The PDK used here is IHP SG13G2 with a modified .lib file: the timing, capacitance and power values were changed, while the .lef, .gds and wire RC files are unchanged. All results below are for the modified .lib, and differ from what the original PDK gives.

### src/rtl/spinet_master.sv
// spinet_master: SPI master pacing WIDTH-bit frames by the node's txready/rxready pins (SPINET_MASTER_POLL_EN adds zero poll frames).
// Latency: frame starts 1 cycle after txr_s/rxr_s is seen; rx_valid rises 1 cycle after the last LOW half-period.
// Backpressure: one-word tx holding register (tx_ready=~tx_full); no frame starts while rx_valid is set.
module spinet_master #(
  parameter int WIDTH  = 16,
  parameter int CLKDIV = 4,
  parameter int GAP    = 8
) (
  input  logic             clk,
  input  logic             rst_n,
  input  logic [WIDTH-1:0] tx_data,
  input  logic             tx_valid,
  output logic             tx_ready,
  output logic [WIDTH-1:0] rx_data,
  output logic             rx_valid,
  input  logic             rx_ready,
  input  logic             node_txready,
  input  logic             node_rxready,
  output logic             SCLK,
  output logic             SS,
  output logic             MOSI,
  input  logic             MISO,
  output logic             busy
);

  localparam int DMAX = (CLKDIV > GAP) ? CLKDIV : GAP;
  localparam int DW   = (DMAX > 1) ? $clog2(DMAX) : 1;
  localparam int BW   = (WIDTH > 1) ? $clog2(WIDTH) : 1;
  localparam logic [DW-1:0]    DIV_LAST = DW'(CLKDIV - 1);
  // GAP state plus the IDLE decision cycle give GAP cycles of SS high.
  localparam logic [DW-1:0]    GAP_LAST = DW'(GAP - 2);
  localparam logic [DW-1:0]    DIV_ONE  = DW'(1);
  localparam logic [BW-1:0]    BIT_LAST = BW'(WIDTH - 1);
  localparam logic [BW-1:0]    BIT_ONE  = BW'(1);
  localparam logic [WIDTH-1:0] FULL_BIT = {1'b1, {(WIDTH-1){1'b0}}};

  typedef enum logic [2:0] {S_IDLE, S_SETUP, S_HIGH, S_LOW, S_GAP} state_t;

  state_t           state, state_nxt;
  logic [DW-1:0]    div;
  logic [BW-1:0]    bitcnt;
  logic [WIDTH-1:0] tx_word, tx_sh, rx_sh;
  logic             tx_full;
  logic             txr_m, txr_s, rxr_m, rxr_s;
  logic             phase_end, start_tx, start_poll, start, poll_go, rx_load;

`ifdef SPINET_MASTER_POLL_EN
  assign poll_go = rxr_s;
`else
  // rxr_s stays referenced so the synchronizer is not flagged as dead logic.
  assign poll_go = 1'b0 & rxr_s;
`endif

  assign start_tx   = (state == S_IDLE) & ~rx_valid & tx_full & txr_s;
  assign start_poll = (state == S_IDLE) & ~rx_valid & ~(tx_full & txr_s) & poll_go;
  assign start      = start_tx | start_poll;
  assign rx_load    = (state == S_LOW) & phase_end & (bitcnt == BIT_LAST) & rx_sh[WIDTH-1];

  always_comb begin
    state_nxt = state;
    phase_end = 1'b0;
    case (state)
      S_IDLE:  if (start) state_nxt = S_SETUP;
      S_SETUP: if (div == DIV_LAST) begin
                 phase_end = 1'b1;
                 state_nxt = S_HIGH;
               end
      S_HIGH:  if (div == DIV_LAST) begin
                 phase_end = 1'b1;
                 state_nxt = S_LOW;
               end
      S_LOW:   if (div == DIV_LAST) begin
                 phase_end = 1'b1;
                 state_nxt = (bitcnt == BIT_LAST) ? S_GAP : S_HIGH;
               end
      S_GAP:   if (div == GAP_LAST) begin
                 phase_end = 1'b1;
                 state_nxt = S_IDLE;
               end
      default: state_nxt = S_IDLE;
    endcase
  end

  always_ff @(posedge clk or negedge rst_n) begin
    if (!rst_n) begin
      txr_m <= 1'b0;
      txr_s <= 1'b0;
      rxr_m <= 1'b0;
      rxr_s <= 1'b0;
    end else begin
      txr_m <= node_txready;
      txr_s <= txr_m;
      rxr_m <= node_rxready;
      rxr_s <= rxr_m;
    end
  end

  always_ff @(posedge clk or negedge rst_n) begin
    if (!rst_n) begin
      state  <= S_IDLE;
      div    <= '0;
      bitcnt <= '0;
      tx_sh  <= '0;
      rx_sh  <= '0;
    end else begin
      state <= state_nxt;
      div   <= ((state == S_IDLE) || phase_end) ? '0 : div + DIV_ONE;
      if (start)
        bitcnt <= '0;
      else if ((state == S_LOW) && phase_end)
        bitcnt <= bitcnt + BIT_ONE;
      // MOSI advances as SCLK falls; MISO is taken on the last HIGH cycle.
      if (start)
        tx_sh <= start_tx ? tx_word : '0;
      else if ((state == S_HIGH) && phase_end)
        tx_sh <= {tx_sh[WIDTH-2:0], 1'b0};
      if ((state == S_HIGH) && phase_end)
        rx_sh <= {rx_sh[WIDTH-2:0], MISO};
    end
  end

  always_ff @(posedge clk or negedge rst_n) begin
    if (!rst_n) begin
      tx_word <= '0;
      tx_full <= 1'b0;
    end else if (tx_valid && !tx_full) begin
      tx_word <= tx_data | FULL_BIT;
      tx_full <= 1'b1;
    end else if (start_tx) begin
      tx_full <= 1'b0;
    end
  end

  always_ff @(posedge clk or negedge rst_n) begin
    if (!rst_n) begin
      rx_data  <= '0;
      rx_valid <= 1'b0;
    end else if (rx_load) begin
      rx_data  <= rx_sh;
      rx_valid <= 1'b1;
    end else if (rx_valid && rx_ready) begin
      rx_valid <= 1'b0;
    end
  end

  assign tx_ready = ~tx_full;
  assign busy     = (state != S_IDLE);
  assign SCLK     = (state == S_HIGH);
  assign SS       = ~((state == S_SETUP) | (state == S_HIGH) | (state == S_LOW));
  assign MOSI     = ~SS & tx_sh[WIDTH-1];

endmodule

### config.mk
export PLATFORM = ihp-sg13g2
export DESIGN_NAME = spinet_master
export DESIGN_NICKNAME = d
export VERILOG_FILES = /design/src/rtl/spinet_master.sv
export SDC_FILE = /design/constraint.sdc
export NUM_CORES = 1
export LEC_CHECK = 0
export BUFFER_PORTS_ARGS = -buffer_cell sg13g2_buf_4
export CAP_MARGIN = 20
export CORE_ASPECT_RATIO = 1.5
export CORE_MARGIN = 25
export CORE_UTILIZATION = 26
export CTS_BUF_LIST = sg13g2_buf_8
export DETAILED_ROUTE_END_ITERATION = 8
export LIB_FILES = /design/modified/sg13g2_stdcell_typ_1p20V_25C.lib
export PLACE_DENSITY = 0.46
export SLEW_MARGIN = 20
export SYNTH_ARGS = -nofsm -noshare
export SYNTH_HDL_FRONTEND = slang
export SYNTH_SLANG_ARGS = --single-unit
### constraint.sdc
create_clock -name clk -period 1.4 [get_ports clk]
set_input_delay 0.21 -clock clk [delete_from_list [all_inputs] [get_ports clk]]
set_output_delay 0.21 -clock clk [all_outputs]
set_load 0.01 [all_outputs]
### ihp-sg13g2_excerpts/config.mk
# Excerpt of ihp-sg13g2/config.mk
# A value set with ?= is a default, which the design's own settings replace.
export DONT_USE_CELLS += \
sg13g2_lgcp_1 \
sg13g2_sighold \
sg13g2_slgcp_1 \
sg13g2_dfrbp_2
export IO_PLACER_V ?= Metal2
export IO_PLACER_H ?= Metal3
export MIN_ROUTING_LAYER    ?= Metal2
export MAX_ROUTING_LAYER    ?= Metal5
### ihp-sg13g2_excerpts/tech.lef
# Excerpt of ihp-sg13g2/lef/sg13g2_tech.lef
LAYER Metal2
  TYPE ROUTING ;
  DIRECTION VERTICAL ;
  PITCH 0.48 ;
  WIDTH 0.20 ;
END Metal2
LAYER Metal3
  TYPE ROUTING ;
  DIRECTION HORIZONTAL ;
  PITCH 0.42 ;
  WIDTH 0.20 ;
END Metal3
LAYER Metal4
  TYPE ROUTING ;
  DIRECTION VERTICAL ;
  PITCH 0.48 ;
  WIDTH 0.20 ;
END Metal4
LAYER Metal5
  TYPE ROUTING ;
  DIRECTION HORIZONTAL ;
  PITCH 0.42 ;
  WIDTH 0.20 ;
END Metal5
# Excerpt of ihp-sg13g2/lef/sg13g2_stdcell.lef
SITE CoreSite
  CLASS CORE ;
  SIZE 0.48 BY 3.78 ;
END CoreSite
### ihp-sg13g2_excerpts/setRC.tcl
# Excerpt of ihp-sg13g2/setRC.tcl
# Resistance in kohm and capacitance in pF, per um of wire. Final timing uses extracted values instead.
set_layer_rc -layer Metal2 -resistance 2.53519E-03 -capacitance 1.69121E-04
set_layer_rc -layer Metal3 -resistance 1.54329E-03 -capacitance 1.82832E-04
set_layer_rc -layer Metal4 -resistance 6.31424E-04 -capacitance 1.66454E-04
set_layer_rc -layer Metal5 -resistance 6.84051E-04 -capacitance 8.57431E-05
set_wire_rc -signal -resistance 2.07259E-03 -capacitance 1.73072E-04
set_wire_rc -clock -resistance 2.48603E-03 -capacitance 1.44812E-04
### ihp-sg13g2_excerpts/modified/cells.lib
/* Modified .lib (not the original IHP SG13G2 values) */
/* An excerpt, not the whole library; the values are the modified ones that the flow read. Cells:
   for some kinds of gate, the type with the most total area after synthesis (run 1). Some cells of
   the worst setup path after layout (run 1) are included. Delay tables are given for some arcs of
   that path, cut to the rows and columns near its slews and loads. Where several tables fit an
   arc's edges, the slowest sets its delay; tables that set no delay on this path are left out. The
   other tables are samples, cut to their first index points. Other cells, attributes and tables are
   omitted. */
/* /design/modified/sg13g2_stdcell_typ_1p20V_25C.lib (modified) */
library (sg13g2_stdcell_typ_1p20V_25C) {
  delay_model : table_lookup;
  capacitive_load_unit (1,pf);
  leakage_power_unit : "1pW";
  time_unit : "1ns";
  voltage_unit : "1V";
  input_threshold_pct_fall : 50;
  input_threshold_pct_rise : 50;
  nom_voltage : 1.2;
  output_threshold_pct_fall : 50;
  output_threshold_pct_rise : 50;
  slew_lower_threshold_pct_fall : 20;
  slew_lower_threshold_pct_rise : 20;
  slew_upper_threshold_pct_fall : 80;
  slew_upper_threshold_pct_rise : 80;
  power_lut_template (POWER_7x7ds1) {
    variable_1 : input_transition_time;
    variable_2 : total_output_net_capacitance;
  }
  lu_table_template (TIMING_DELAY_7x7ds1) {
    variable_1 : input_net_transition;
    variable_2 : total_output_net_capacitance;
  }
  power_lut_template (passive_POWER_7x1ds1) {
    variable_1 : input_transition_time;
  }
  cell (sg13g2_a22oi_1) {
    area : 10.8486;
    cell_leakage_power : 263.844;
    pin (Y) {
      direction : "output";
      function : "!((A1*A2)+(B1*B2))";
      max_capacitance : 0.3;
      timing () {
        related_pin : "A1";
        timing_sense : negative_unate;
        timing_type : combinational;
        cell_rise (TIMING_DELAY_7x7ds1) {
          index_1 ("0.0186, 0.0966, 0.174");
          index_2 ("0.001, 0.0234");
          values ( \
            "0.0400157, 0.137307", \
            "0.0607007, 0.161953", \
            "0.0730014, 0.182468" \
          );
        }
      }
    }
    pin (A1) {
      direction : "input";
      capacitance : 0.00242082;
    }
    pin (A2) {
      direction : "input";
      capacitance : 0.00241464;
    }
    pin (B1) {
      direction : "input";
      capacitance : 0.00236954;
    }
    pin (B2) {
      direction : "input";
      capacitance : 0.002352;
    }
  }
  cell (sg13g2_buf_1) {
    area : 7.2576;
    pin (X) {
      direction : "output";
      function : "A";
      max_capacitance : 0.3;
      timing () {
        related_pin : "A";
        timing_sense : positive_unate;
        timing_type : combinational;
        cell_fall (TIMING_DELAY_7x7ds1) {
          index_1 ("0.0966, 0.174");
          index_2 ("0.001, 0.0234");
          values ( \
            "0.0889006, 0.147821", \
            "0.109638, 0.170003" \
          );
        }
      }
    }
    pin (A) {
      direction : "input";
      capacitance : 0.00178808;
    }
  }
  cell (sg13g2_buf_8) {
    area : 23.5872;
    cell_leakage_power : 1523.92;
    pin (X) {
      direction : "output";
      function : "A";
      max_capacitance : 2.4;
    }
    pin (A) {
      direction : "input";
      capacitance : 0.00676697;
    }
  }
  cell (sg13g2_dfrbpq_1) {
    area : 48.9888;
    cell_leakage_power : 918.929;
    pin (Q) {
      direction : "output";
      function : "IQ";
      max_capacitance : 0.3;
      timing () {
        related_pin : "CLK";
        timing_sense : non_unate;
        timing_type : rising_edge;
        cell_fall (TIMING_DELAY_7x7ds1) {
          index_1 ("0.0186, 0.0966");
          index_2 ("0.001, 0.0234");
          values ( \
            "0.191313, 0.259306", \
            "0.237949, 0.306098" \
          );
        }
      }
    }
    pin (CLK) {
      direction : "input";
      capacitance : 0.00304665;
      internal_power () {
        rise_power (passive_POWER_7x1ds1) {
          index_1 ("0.0186, 0.0966, 0.174");
          values ( \
            "0.0154655, 0.0149247, 0.0149617" \
          );
        }
      }
    }
    pin (D) {
      direction : "input";
      capacitance : 0.00156158;
    }
    pin (RESET_B) {
      direction : "input";
      capacitance : 0.00559533;
    }
    ff (IQ,IQN) {
      clear : "RESET_B'";
      clocked_on : "CLK";
      next_state : "D";
    }
  }
  cell (sg13g2_inv_1) {
    area : 5.4432;
    cell_leakage_power : 77.4939;
    pin (Y) {
      direction : "output";
      function : "!(A)";
      max_capacitance : 0.3;
      timing () {
        related_pin : "A";
        timing_sense : negative_unate;
        timing_type : combinational;
        cell_rise (TIMING_DELAY_7x7ds1) {
          index_1 ("0.0186, 0.0966");
          index_2 ("0.001, 0.0234");
          values ( \
            "0.0226212, 0.0933866", \
            "0.0438167, 0.140117" \
          );
        }
      }
    }
    pin (A) {
      direction : "input";
      capacitance : 0.00326889;
    }
  }
  cell (sg13g2_mux2_1) {
    area : 18.144;
    cell_leakage_power : 421.24;
    pin (X) {
      direction : "output";
      function : "(!S*A0)+(S*A1)";
      max_capacitance : 0.3;
      timing () {
        related_pin : "S";
        timing_sense : negative_unate;
        timing_type : combinational;
        when : "(A0 * !A1)";
        cell_rise (TIMING_DELAY_7x7ds1) {
          index_1 ("0.0186, 0.0966");
          index_2 ("0.001, 0.0234");
          values ( \
            "0.130585, 0.208829", \
            "0.168215, 0.246576" \
          );
        }
      }
      internal_power () {
        related_pin : "S";
        rise_power (POWER_7x7ds1) {
          index_1 ("0.0186, 0.0966");
          index_2 ("0.001, 0.0234, 0.039");
          values ( \
            "0.0100752, 0.0104977, 0.0105282", \
            "0.00997383, 0.0103749, 0.0104397" \
          );
        }
      }
    }
    pin (A0) {
      direction : "input";
      capacitance : 0.00294738;
    }
    pin (A1) {
      direction : "input";
      capacitance : 0.00305769;
    }
    pin (S) {
      direction : "input";
      capacitance : 0.00535333;
    }
  }
  cell (sg13g2_nand3b_1) {
    area : 12.7008;
    cell_leakage_power : 185.643;
    pin (Y) {
      direction : "output";
      function : "!(!A_N*B*C)";
      max_capacitance : 0.3;
      timing () {
        related_pin : "A_N";
        timing_sense : positive_unate;
        timing_type : combinational;
        cell_fall (TIMING_DELAY_7x7ds1) {
          index_1 ("0.0186, 0.0966");
          index_2 ("0.001, 0.0234, 0.039");
          values ( \
            "0.0837629, 0.235463, 0.338116", \
            "0.11848, 0.270201, 0.373148" \
          );
        }
      }
    }
    pin (A_N) {
      direction : "input";
      capacitance : 0.00197808;
    }
    pin (B) {
      direction : "input";
      capacitance : 0.00264605;
    }
    pin (C) {
      direction : "input";
      capacitance : 0.00266096;
    }
  }
  cell (sg13g2_nor2_1) {
    area : 7.2576;
    cell_leakage_power : 189.895;
    pin (Y) {
      direction : "output";
      function : "!(A+B)";
      max_capacitance : 0.3;
      timing () {
        related_pin : "A";
        timing_sense : negative_unate;
        timing_type : combinational;
        cell_rise (TIMING_DELAY_7x7ds1) {
          index_1 ("0.0186, 0.0966, 0.174");
          index_2 ("0.001, 0.0234");
          values ( \
            "0.0503375, 0.2075", \
            "0.0787327, 0.244848", \
            "0.0941616, 0.277435" \
          );
        }
      }
    }
    pin (A) {
      direction : "input";
      capacitance : 0.00234132;
    }
    pin (B) {
      direction : "input";
      capacitance : 0.00224768;
    }
  }
  cell (sg13g2_o21ai_1) {
    area : 9.072;
    cell_leakage_power : 286.206;
    pin (Y) {
      direction : "output";
      function : "!((A1+A2)*B1)";
      max_capacitance : 0.3;
      timing () {
        related_pin : "A1";
        timing_sense : negative_unate;
        timing_type : combinational;
        cell_rise (TIMING_DELAY_7x7ds1) {
          index_1 ("0.0186, 0.0966");
          index_2 ("0.001, 0.0234");
          values ( \
            "0.0454522, 0.152066", \
            "0.0648368, 0.174102" \
          );
        }
      }
      internal_power () {
        related_pin : "B1";
        rise_power (POWER_7x7ds1) {
          index_1 ("0.0186, 0.0966");
          index_2 ("0.001, 0.0234, 0.039");
          values ( \
            "0.00215767, 0.00281199, 0.00280227", \
            "0.00196227, 0.00251127, 0.00256092" \
          );
        }
      }
    }
    pin (A1) {
      direction : "input";
      capacitance : 0.00333783;
    }
    pin (A2) {
      direction : "input";
      capacitance : 0.00330719;
    }
    pin (B1) {
      direction : "input";
      capacitance : 0.00317753;
    }
  }
  cell (sg13g2_or2_1) {
    area : 9.072;
    cell_leakage_power : 140.172;
    pin (X) {
      direction : "output";
      function : "(A+B)";
      max_capacitance : 0.3;
    }
    pin (A) {
      direction : "input";
      capacitance : 0.00266625;
    }
    pin (B) {
      direction : "input";
      capacitance : 0.00248089;
    }
  }
  cell (sg13g2_or4_1) {
    area : 14.5152;
    pin (X) {
      direction : "output";
      function : "(A+B+C+D)";
      max_capacitance : 0.3;
      timing () {
        related_pin : "B";
        timing_sense : positive_unate;
        timing_type : combinational;
        cell_fall (TIMING_DELAY_7x7ds1) {
          index_1 ("0.0186, 0.0966, 0.174");
          index_2 ("0.0234, 0.039, 0.0648, 0.108");
          values ( \
            "0.206559, 0.238311, 0.286087, 0.361744", \
            "0.227105, 0.258996, 0.306683, 0.382521", \
            "0.242825, 0.274898, 0.32275, 0.398601" \
          );
        }
      }
    }
    pin (A) {
      direction : "input";
      capacitance : 0.00279488;
    }
    pin (B) {
      direction : "input";
      capacitance : 0.00269692;
    }
    pin (C) {
      direction : "input";
      capacitance : 0.00266154;
    }
    pin (D) {
      direction : "input";
      capacitance : 0.00257287;
    }
  }
  cell (sg13g2_xnor2_1) {
    area : 14.5152;
    cell_leakage_power : 268.778;
    pin (Y) {
      direction : "output";
      function : "!(A^B)";
      max_capacitance : 0.3;
      timing () {
        related_pin : "A";
        timing_sense : non_unate;
        timing_type : combinational;
        cell_rise (TIMING_DELAY_7x7ds1) {
          index_1 ("0.0186, 0.0966, 0.174");
          index_2 ("0.001, 0.0234, 0.039");
          values ( \
            "0.0451488, 0.154724, 0.229368", \
            "0.0680084, 0.181424, 0.25637", \
            "0.0822092, 0.204485, 0.280078" \
          );
        }
      }
    }
    pin (A) {
      direction : "input";
      capacitance : 0.00432878;
    }
    pin (B) {
      direction : "input";
      capacitance : 0.003918;
    }
  }
}
(results with the modified .lib)
* The excerpt's cells in the synthesized netlist (run 1)
** Instances and area
- dfrbpq_1 :: count 78, total area 3821.1 µm²
- mux2_1 :: count 39, total area 707.6 µm²
- o21ai_1 :: count 23, total area 208.7 µm²
- a22oi_1 :: count 16, total area 173.6 µm²
- inv_1 :: count 26, total area 141.5 µm²
- buf_8 :: count 4, total area 94.3 µm²
- nor2_1 :: count 9, total area 65.3 µm²
- xnor2_1 :: count 4, total area 58.1 µm²
- nand3b_1 :: count 4, total area 50.8 µm²
- buf_1 :: count 5, total area 36.3 µm²
- or2_1 :: count 3, total area 27.2 µm²
- or4_1 :: count 1, total area 14.5 µm²
- other types (14) :: count 39, total area 497.1 µm²
- all cells :: count 251, total area 5896.2 µm²

* Slew, load and delay along the final worst setup path (run 1)
Extracted parasitics: loads include the wires, and delays are computed at the effective capacitance, not at the whole load.
** Start of the path
- Path kind :: reg2reg
- Clock arrival at the launching flip-flop :: 0.2182 ns
** Arcs
- dfrbpq_1 :: arc CLK->Q, edge in and out rise->fall, input wire delay 0.0000 ns, input slew 0.0313 ns, fanout 5, load capacitance 0.0199 pF, arc delay 0.2562 ns, arrival at the output 0.4744 ns
- nand3b_1 :: arc A_N->Y, edge in and out fall->fall, input wire delay 0.0003 ns, input slew 0.0854 ns, fanout 3, load capacitance 0.0106 pF, arc delay 0.1783 ns, arrival at the output 0.6530 ns
- buf_1 :: arc A->X, edge in and out fall->fall, input wire delay 0.0001 ns, input slew 0.1222 ns, fanout 2, load capacitance 0.0092 pF, arc delay 0.1175 ns, arrival at the output 0.7706 ns
- or4_1 :: arc B->X, edge in and out fall->fall, input wire delay 0.0001 ns, input slew 0.0415 ns, fanout 8, load capacitance 0.0584 pF, arc delay 0.2794 ns, arrival at the output 1.0501 ns
- buf_1 :: arc A->X, edge in and out fall->fall, input wire delay 0.0010 ns, input slew 0.1571 ns, fanout 3, load capacitance 0.0175 pF, arc delay 0.1492 ns, arrival at the output 1.2003 ns
- mux2_1 :: arc S->X, edge in and out fall->rise, input wire delay 0.0001 ns, input slew 0.0673 ns, fanout 1, load capacitance 0.0029 pF, arc delay 0.1608 ns, arrival at the output 1.3612 ns
** At the end point
- Data arrival time :: 1.3612 ns
- Required time :: 1.4706 ns
- Path slack :: 0.1094 ns

(results with the modified .lib)
==> flow_summary.yaml, run 1 <==
sta:
  drv_fanout: 1
  min_period_ns: 1.29
  finalSetupTns_ns: 0
  max_freq_mhz: 775
  finClkSkew_ns: 0.00672
  finalHoldViolCount: 0
  finalMaxSlewViolations: 0
  relSlewSlack: 0.862
  final-setup-viol-count: 0
  rsz0062_at_grt: "no"
  finalCritPeriodShare: 0.922
  tightest_slew_ns: 0.346
route:
  ant_nets: 0
  dr_total_vias: 1977
  metal4_length_um: 2
  first_pass_iters: 3
  wl_mm: 9.47
  wl_metal3_mm: 4.04
  drc_errors: 0
  drt-metal2-wl_mm: 5.43
  routedWlPerCell_um: 27.5
  vias_per_cell: 5.73
  drt_iter0_drc: 86
placement:
  finalWeightedCongestion: 0.464
  numPortBuffers: 42
  dp_hpwl_mm: 7.24
setup_path:
  endpoint_kind: "register"
  crit_path_cell_trace: "nand3b_1 > buf_1 > or4_1 > buf_1 > mux2_1"
  critPathRequiredTime_ns: 1.47
  path_max_fanout: 8
  cp_slowest_cell: "or4_1"
  worst-setup-path-type: "reg2reg"
  crit_top_cell: "buf_1"
  critical_path.max_stage_delay_ns: 0.28
  cp.arrival_ns: 1.36
  cp-start-kind: "register"
die:
  taps: 0
  row_count: 48
  dieHeight_um: 234
  start_util: 0.266
  dieArea_um2: 40600
  die_w_um: 173
  core_um2: 22200
  io_pins: 45
yosys:
  synth_cell_types: 26
  syn_inst: 251
  synth_seq_cells: 78
  syn_nets: 274
  ys_warn_count: 1
  synth_area_um2: 5900
  syn_area_per_cell_um2: 23.5
  ys_seq_area_frac: 0.648
clocking:
  cts_tree: "built"
  cts_root_buffer: "buf_8"
  cts_buffers: 17
  clk_pin_slew_ns: 0.03
  cts_buffer_depth: 2
  clkSinkCount: 78
  holdBufCountCts: 0
  clock_latency_ns: 0.22
  htree_levels: 4
grt:
  gr-usage-all-layers: 0.0335
  grt_max_degree: 17
  antenna_found_initial: 0
  grt_pass1_wl_mm: 14.7
  grt_pass1_vias: 2162
  grt-ovfl-total: 0
status:
  status: "finished with violations"
  violations: "max-fanout violations"
power:
  combPwrFrac: 0.135
  p_seq_frac: 0.690
  p_switching_uw: 1230
  vdd_ir_drop_max_mv: 13.5
  swShare: 0.152
  finalPower_uw: 8110
  power_leakage_uw: 2.00
  p_per_area_nw_per_um2: 1150
  p_clk_frac: 0.175
  internal-power_uw: 6880
layout:
  final_common_cell: "dfrbpq_1"
  areaGrowthSynthToFinish_pct: 20.0
  diodes: 0
  drive_above_1_share: 0.246
  finalNetCount: 368
  final_cell_mix: "76 x dfrbpq_1, 43 x buf_4, 39 x mux2_1, 36 x buf_1, 28 x inv_1"
job:
  maxCapViolCount: 0
worst_hold_path:
  hold_class: "in2reg"
==> layer usage <==
layer   GRT usage  share of wire
Metal5          0              0
Metal4          0        0.00021
Metal3     0.0514           0.43
Metal2     0.0865           0.57
==> metrics by stage <==
step           cells  area [um^2]  worst slack (ns)   util  hold slack (ns)
6_report         345         7080             0.109  0.319           0.0890
3_3_place_gp     325         6630            0.0516  0.298            0.232
4_1_cts          344         7060            0.0216  0.318           0.0666
2_1_floorplan    251         5900             0.297      -            0.230
3_5_place_dp     325         6630           0.00161  0.298            0.235
5_1_grt          345         7080            0.0183  0.319           0.0630
==> cells in the mapped netlist <==
master | count | area share
buf_2 | 2 | 0.0031
o21ai_1 | 23 | 0.035
nand3_1 | 3 | 0.0046
nor3_2 | 1 | 0.0028
nand2b_1 | 3 | 0.0046
buf_1 | 5 | 0.0062
nor3_1 | 3 | 0.0046
nor4_1 | 4 | 0.0074
or4_1 | 1 | 0.0025
nand2_1 | 4 | 0.0049
mux2_1 | 39 | 0.12
a221oi_1 | 1 | 0.0025
or2_1 | 3 | 0.0046
a22oi_1 | 16 | 0.029
nor2b_1 | 2 | 0.0031
nand3b_1 | 4 | 0.0086
nor2_2 | 1 | 0.0018
a21oi_1 | 4 | 0.0062
xnor2_1 | 4 | 0.0098
buf_4 | 3 | 0.0074
nor2_1 | 9 | 0.011
buf_16 | 1 | 0.0077
dfrbpq_1 | 78 | 0.65
inv_1 | 26 | 0.024
mux2_2 | 7 | 0.024
buf_8 | 4 | 0.016
==> logic make-up after synthesis <==
group	after synthesis	synth area share
flops	78	0.648
mux	46	0.144
compound gates	44	0.0734
buf+inv	41	0.0643
simple gates	38	0.0606
xor+xnor	4	0.00985
==> flip-flops by register name, indices dropped and copies added, names as in the netlist <==
signal and count:
rx_data 16, rx_sh 16, tx_sh 16, tx_word 16, bitcnt 4, div 3
state 3, rx_valid 1, tx_full 1, txr_m 1, txr_s 1
==> final timing paths <==
check | from | end | slack [ns] | cells past startpoint
min | node_txready | txr_m | 0.09 | 1
min reg2reg | txr_m | txr_s | 0.24 | 0
max reg2reg | div[2] | rx_data[14] | 0.11 | 5
max in group asynchronous | rst_n | rx_data[0] | 0.71 | 3
min in group asynchronous | rst_n | rx_sh[13] | 0.37 | 2
max | div[2] | rx_data[14] | 0.11 | 5
==> power by group through the flow <==
stage	clock network (uW)	registers, uW	logic [uW]
3_5_place_dp	0	5640	1080
2_1_floorplan	0	5570	834
6_report	1420	5600	1090
4_1_cts	1460	5600	1100
3_3_place_gp	0	5640	1070
5_1_grt	1540	5650	1210
==> timing repair <==
| action | 4_1_cts | 5_1_grt |
|---|---|---|
| setup endpoints to repair | 10 | 28 |
| setup buffers | 0 | 1 |
| gates cloned | 0 | 0 |
| hold endpoints to repair | 0 | 0 |
| resized for setup | 3 | 5 |
==> layout make-up <==
| class | count | area (um^2) |
|---|---|---|
| Multi-Input combinational cell | 132 | 1710 |
| Sequential cell | 78 | 3820 |
| Timing Repair Buffer | 90 | 985 |
| Clock inverter | 2 | 10.9 |
| Fill cell | 1417 | 15100 |
| Clock buffer | 17 | 401 |
| Inverter | 26 | 142 |
==> critical path: cells and delay by family, from the launching register on <==
family / cells / cell delay [ns]
flops: 1 / 0.26
buf+inv: 2 / 0.27
simple gates: 2 / 0.46
mux: 1 / 0.16
(Power assumes the default switching activity.)
==> run 2, diff against run 1 <==
Settings changed: REMOVE_ABC_BUFFERS from default to 1.
(results with the modified .lib)
==> run 2 against run 1 <==
  * Routed wire length is 3.1% higher
  * Worst hold slack better by 0.0017 ns
  * Global-route usage is 0.098 points higher
  * Cell area is 0.54% lower
  * Clock skew is 0.0032 ns lower
  * Sequential power hardly changed
  * The run still ends with max-fanout violations unresolved
  * Fmax is 0.37% lower
==> flow_summary.yaml, run 2 (synthesized netlist as in run 1, its figures left out) <==
route:
  vias_per_cell: 5.92
  drt_iter0_drc: 52
  wl_mm: 9.76
  routedWlPerCell_um: 28.5
  first_pass_iters: 4
  wl_metal3_mm: 4.30
  dr_total_vias: 2029
  metal4_length_um: 50
  ant_nets: 0
  drt-metal2-wl_mm: 5.41
  drc_errors: 0
die:
  io_pins: 45
  dieHeight_um: 234
  die_w_um: 173
  dieArea_um2: 40600
  row_count: 48
  start_util: 0.266
  taps: 0
  core_um2: 22200
clocking:
  cts_tree: "built"
  clk_pin_slew_ns: 0.03
  htree_levels: 4
  cts_buffers: 17
  cts_root_buffer: "buf_8"
  cts_buffer_depth: 2
  clkSinkCount: 78
  clock_latency_ns: 0.22
sta:
  finClkSkew_ns: 0.00349
  finalCritPeriodShare: 0.925
  min_period_ns: 1.30
  tightest_slew_ns: 0.220
  final-setup-viol-count: 0
  finalMaxSlewViolations: 0
  setup_slack_ns: 0.105
  rsz0062_at_grt: "no"
  drv_fanout: 1
  max_freq_mhz: 772
  finalSetupTns_ns: 0
  finalHoldViolCount: 0
  relSlewSlack: 0.912
layout:
  fillers: 1453
  finalNetCount: 366
  final_cell_mix: "77 x dfrbpq_1, 42 x buf_4, 39 x mux2_1, 37 x buf_1, 28 x inv_1"
  final_common_cell: "dfrbpq_1"
  drive_above_1_share: 0.233
  diodes: 0
  areaGrowthSynthToFinish_pct: 19.4
power:
  vdd_ir_drop_max_mv: 5.55
  p_per_area_nw_per_um2: 1150
  power_leakage_uw: 1.99
setup_path:
  crit_path_cell_trace: "nand3_1 > or2_1 > or4_1 > buf_1 > mux2_2"
  critPathRequiredTime_ns: 1.47
  cp_slowest_cell: "dfrbpq_1"
  path_max_fanout: 8
  endpoint_kind: "register"
  critPathTopFamily: "simple AND/OR/NAND/NOR gates"
  worst-setup-path-type: "reg2reg"
  cp.arrival_ns: 1.37
  crit_buf_inv: 1
  rrSetupSlack_ns: 0.10
  cp-start-kind: "register"
  critical_path.max_stage_delay_ns: 0.32
status:
  violations: "max-fanout violations"
  status: "finished with violations"
grt:
  grt_pass1_vias: 2317
  grt_pass1_wl_mm: 15.5
  grt_max_degree: 17
  antenna_found_initial: 0
  grt-ovfl-total: 0
  gr-usage-all-layers: 0.0344
placement:
  dp_hpwl_mm: 7.51
  numPortBuffers: 42
  place_ws_ns: 0.0792
  finalWeightedCongestion: 0.478
worst_hold_path:
  hold_class: "in2reg"
job:
  maxCapViolCount: 0
## run 2: cell types whose count changed in the layout (fill, tap and decap cells not counted)
cell / previous run / this run
buf_2: 11 / 9
buf_1: 36 / 37
buf_4: 43 / 42
dfrbpq_1: 76 / 77
dfrbpq_2: 2 / 1
nor4_1: 3 / 4
nor4_2: 1 / 0
## run 2: worst register-to-register path, stage delays in order, from the launching register on
cell and delay [ns]:
dfrbpq_1 0.32, nand3_1 0.14, or2_1 0.11, or4_1 0.20, buf_1 0.18, mux2_2 0.20
## run 2: area by class of cell
cell class                 instances  area, um^2  share of cell area
sequential                        78        3820               0.543
multi-input combinational        132        1700               0.242
timing repair buffer              88         960               0.136
clock buffer                      17         401              0.0570
inverter                          26         142              0.0201
clock inverter                     2        10.9             0.00155
## run 2: layer usage
metal | track usage | vias to the layer above | share of wire
Metal5 | 0 | - | 0
Metal4 | 0 | 0 | 0.0051
Metal3 | 0.0546 | 10 | 0.44
Metal2 | 0.0868 | 903 | 0.55
Metal1 | - | 1116 | -
## run 2: report_power, final
group	total, uW	internal (uW)	switching, uW
Clock	1440	861	572
Combinational	1080	622	452
Sequential	5610	5380	224
## run 2: what timing repair did
| action | 4_1_cts | 5_1_grt |
|---|---|---|
| setup buffers | 0 | 2 |
| hold buffers | 0 | 0 |
| resized for setup | 0 | 4 |
| setup endpoints to repair | 0 | 21 |
## run 2: final timing paths
path | cells past startpoint | to | start
max in group asynchronous | 3 | tx_sh[12] | rst_n
min reg2reg | 0 | txr_s | txr_m
max reg2reg | 5 | rx_data[2] | state[0]
min in group asynchronous | 1 | rx_data[1] | rst_n
max | 5 | rx_data[2] | state[0]
min | 1 | txr_m | node_txready
## run 2: stage by stage
step | hold slack [ns] | instances | total power, uW | util | cell area [um^2]
after floorplan | 0.230 | 236 | 6350 | - | 5660
final | 0.0907 | 343 | 8120 | 0.317 | 7040
after global placement | 0.231 | 322 | 6710 | 0.297 | 6600
after detailed placement | 0.232 | 322 | 6730 | 0.297 | 6600
after CTS | 0.0730 | 341 | 8170 | 0.316 | 7010
after global routing | 0.0618 | 343 | 8420 | 0.317 | 7040
==> run 3, diff against run 2 <==
Settings changed: CORE_MARGIN 25 to default.
(results with the modified .lib)
==> run 3 against run 2 <==
  * The flow still finishes with violations (max-fanout violations)
  * Clock power about the same
  * Register-to-register slack better by 0.02 ns
  * Count of clock-buffer cells in the layout is the same
  * Core utilization fell by 0.090 points
  * Critical path depth did not move
  * Combinational power about the same
  * Largest power group unchanged
  * Sequential share of layout area is 0.15 points higher
  * Flip-flop and latch count is the same
  * Highest routed layer unchanged
==> flow_summary.yaml, run 3 (synthesized netlist as in run 1, its figures left out) <==
layout:
  design_area_um2: 7020
  finalNetCount: 362
  final_cell_mix: "77 x dfrbpq_1, 42 x buf_4, 39 x mux2_1, 32 x buf_1, 28 x inv_1"
  diodes: 0
  final_common_cell: "dfrbpq_1"
  areaGrowthSynthToFinish_pct: 19.0
  drive_above_1_share: 0.239
route:
  wl_mm: 9.16
  metal4_length_um: 116
  first_pass_iters: 4
  vias_per_cell: 5.92
  dr_total_vias: 2006
  drc_errors: 0
  wl_metal3_mm: 3.95
  drt-metal2-wl_mm: 5.10
  drt_iter0_drc: 61
  ant_nets: 0
  routedWlPerCell_um: 27.0
power:
  finalPower_uw: 8100
  swShare: 0.151
  p_seq_frac: 0.692
  vdd_ir_drop_max_mv: 9.69
  power_leakage_uw: 2.00
  p_switching_uw: 1230
  p_per_area_nw_per_um2: 1150
  internal-power_uw: 6870
  combPwrFrac: 0.132
  p_clk_frac: 0.176
sta:
  relSlewSlack: 0.896
  setup_slack_ns: 0.125
  max_freq_mhz: 784
  final-setup-viol-count: 0
  finalMaxSlewViolations: 0
  finalHoldViolCount: 0
  min_period_ns: 1.28
  finalSetupTns_ns: 0
  drv_fanout: 1
  tightest_slew_ns: 0.262
  finalCritPeriodShare: 0.911
  finClkSkew_ns: 0.00434
setup_path:
  cp.arrival_ns: 1.35
  worstReg2RegStart: "state[1]"
  rrSetupSlack_ns: 0.12
  worstSetupStartpoint: "state[1]"
  r2r_end: "rx_data[4]"
  endpoint_kind: "register"
  rr_worst_depth: 5
  path_max_fanout: 6
  worst-setup-path-type: "reg2reg"
  critPathRequiredTime_ns: 1.47
  cp-start-kind: "register"
die:
  taps: 0
  die_w_um: 158
  dieArea_um2: 34700
  io_pins: 45
  core_um2: 22200
  dieHeight_um: 219
  start_util: 0.266
  row_count: 48
placement:
  post_dp_cell_area_um2: 6580
  place_ws_ns: -0.0693
  dp_hpwl_mm: 7.02
  finalWeightedCongestion: 0.469
  numPortBuffers: 42
clocking:
  cts_buffers: 17
  clkSinkCount: 78
  clk_pin_slew_ns: 0.03
  cts_root_buffer: "buf_8"
  htree_levels: 4
  clock_latency_ns: 0.22
  cts_buffer_depth: 2
  cts_tree: "built"
grt:
  antenna_found_initial: 0
  gr-usage-all-layers: 0.0379
  grt_max_degree: 17
  grt_pass1_vias: 2182
  grt_pass1_wl_mm: 14.2
  grt-ovfl-total: 0
job:
  maxCapViolCount: 0
worst_hold_path:
  hold_depth: 1
  min_to: "txr_m"
  holdCritStartpoint: "node_txready"
  hold_class: "in2reg"
status:
  status: "finished with violations"
  violations: "max-fanout violations"
## run 3: routing by layer
metal   global-route usage  vias up  share of wire
Metal4                   0        0          0.013
Metal2              0.0960      878           0.56
Metal5                   0        -              0
Metal1                   -     1106              -
Metal3              0.0588       22           0.43
## run 3: cell type report
type	count	area, um^2
Fill cell	1440	15200
Sequential cell	78	3820
Multi-Input combinational cell	132	1710
Timing Repair Buffer	84	933
Clock buffer	17	401
Inverter	26	142
Clock inverter	2	10.9
## run 3: worst max-delay path, stage by stage (launching register included)
cell      delay, ns
dfrbpq_1       0.30
nand3_1        0.14
or2_1          0.10
or4_1          0.20
buf_1          0.18
mux2_2         0.20
## run 3: worst max-delay path by stage
stage                      end  depth (start not counted)  slack [ns]
global placement     tx_sh[11]                          6      -0.006
global route              MOSI                          5      -0.003
CTS                       MOSI                          5        0.01
detailed placement   tx_sh[11]                          6       -0.07
finish              rx_data[4]                          5        0.12
floorplan             state[0]                          4       -1.79
## run 3: repair_timing
action                     4_1_cts  5_1_grt
hold buffers                     0        0
setup buffers                    0        1
pin swaps                        0        0
gates resized for setup          2        3
setup endpoints to repair       30       32
## run 3: metrics by stage
| stage | hold slack (ns) | std cells | utilization |
|---|---|---|---|
| floorplan | 0.230 | 236 | - |
| global placement | 0.234 | 319 | 0.296 |
| detailed placement | 0.233 | 319 | 0.296 |
| CTS | 0.0777 | 338 | 0.315 |
| global route | 0.0543 | 339 | 0.316 |
| finish | 0.0877 | 339 | 0.316 |
## run 3: power by group through the flow
stage	Clock (uW)	Combinational [uW]	Sequential (uW)
6_report	1430	1070	5600
5_1_grt	1540	1190	5660
4_1_cts	1460	1080	5610
3_5_place_dp	0	1070	5650
3_3_place_gp	0	1050	5650
2_1_floorplan	0	769	5580
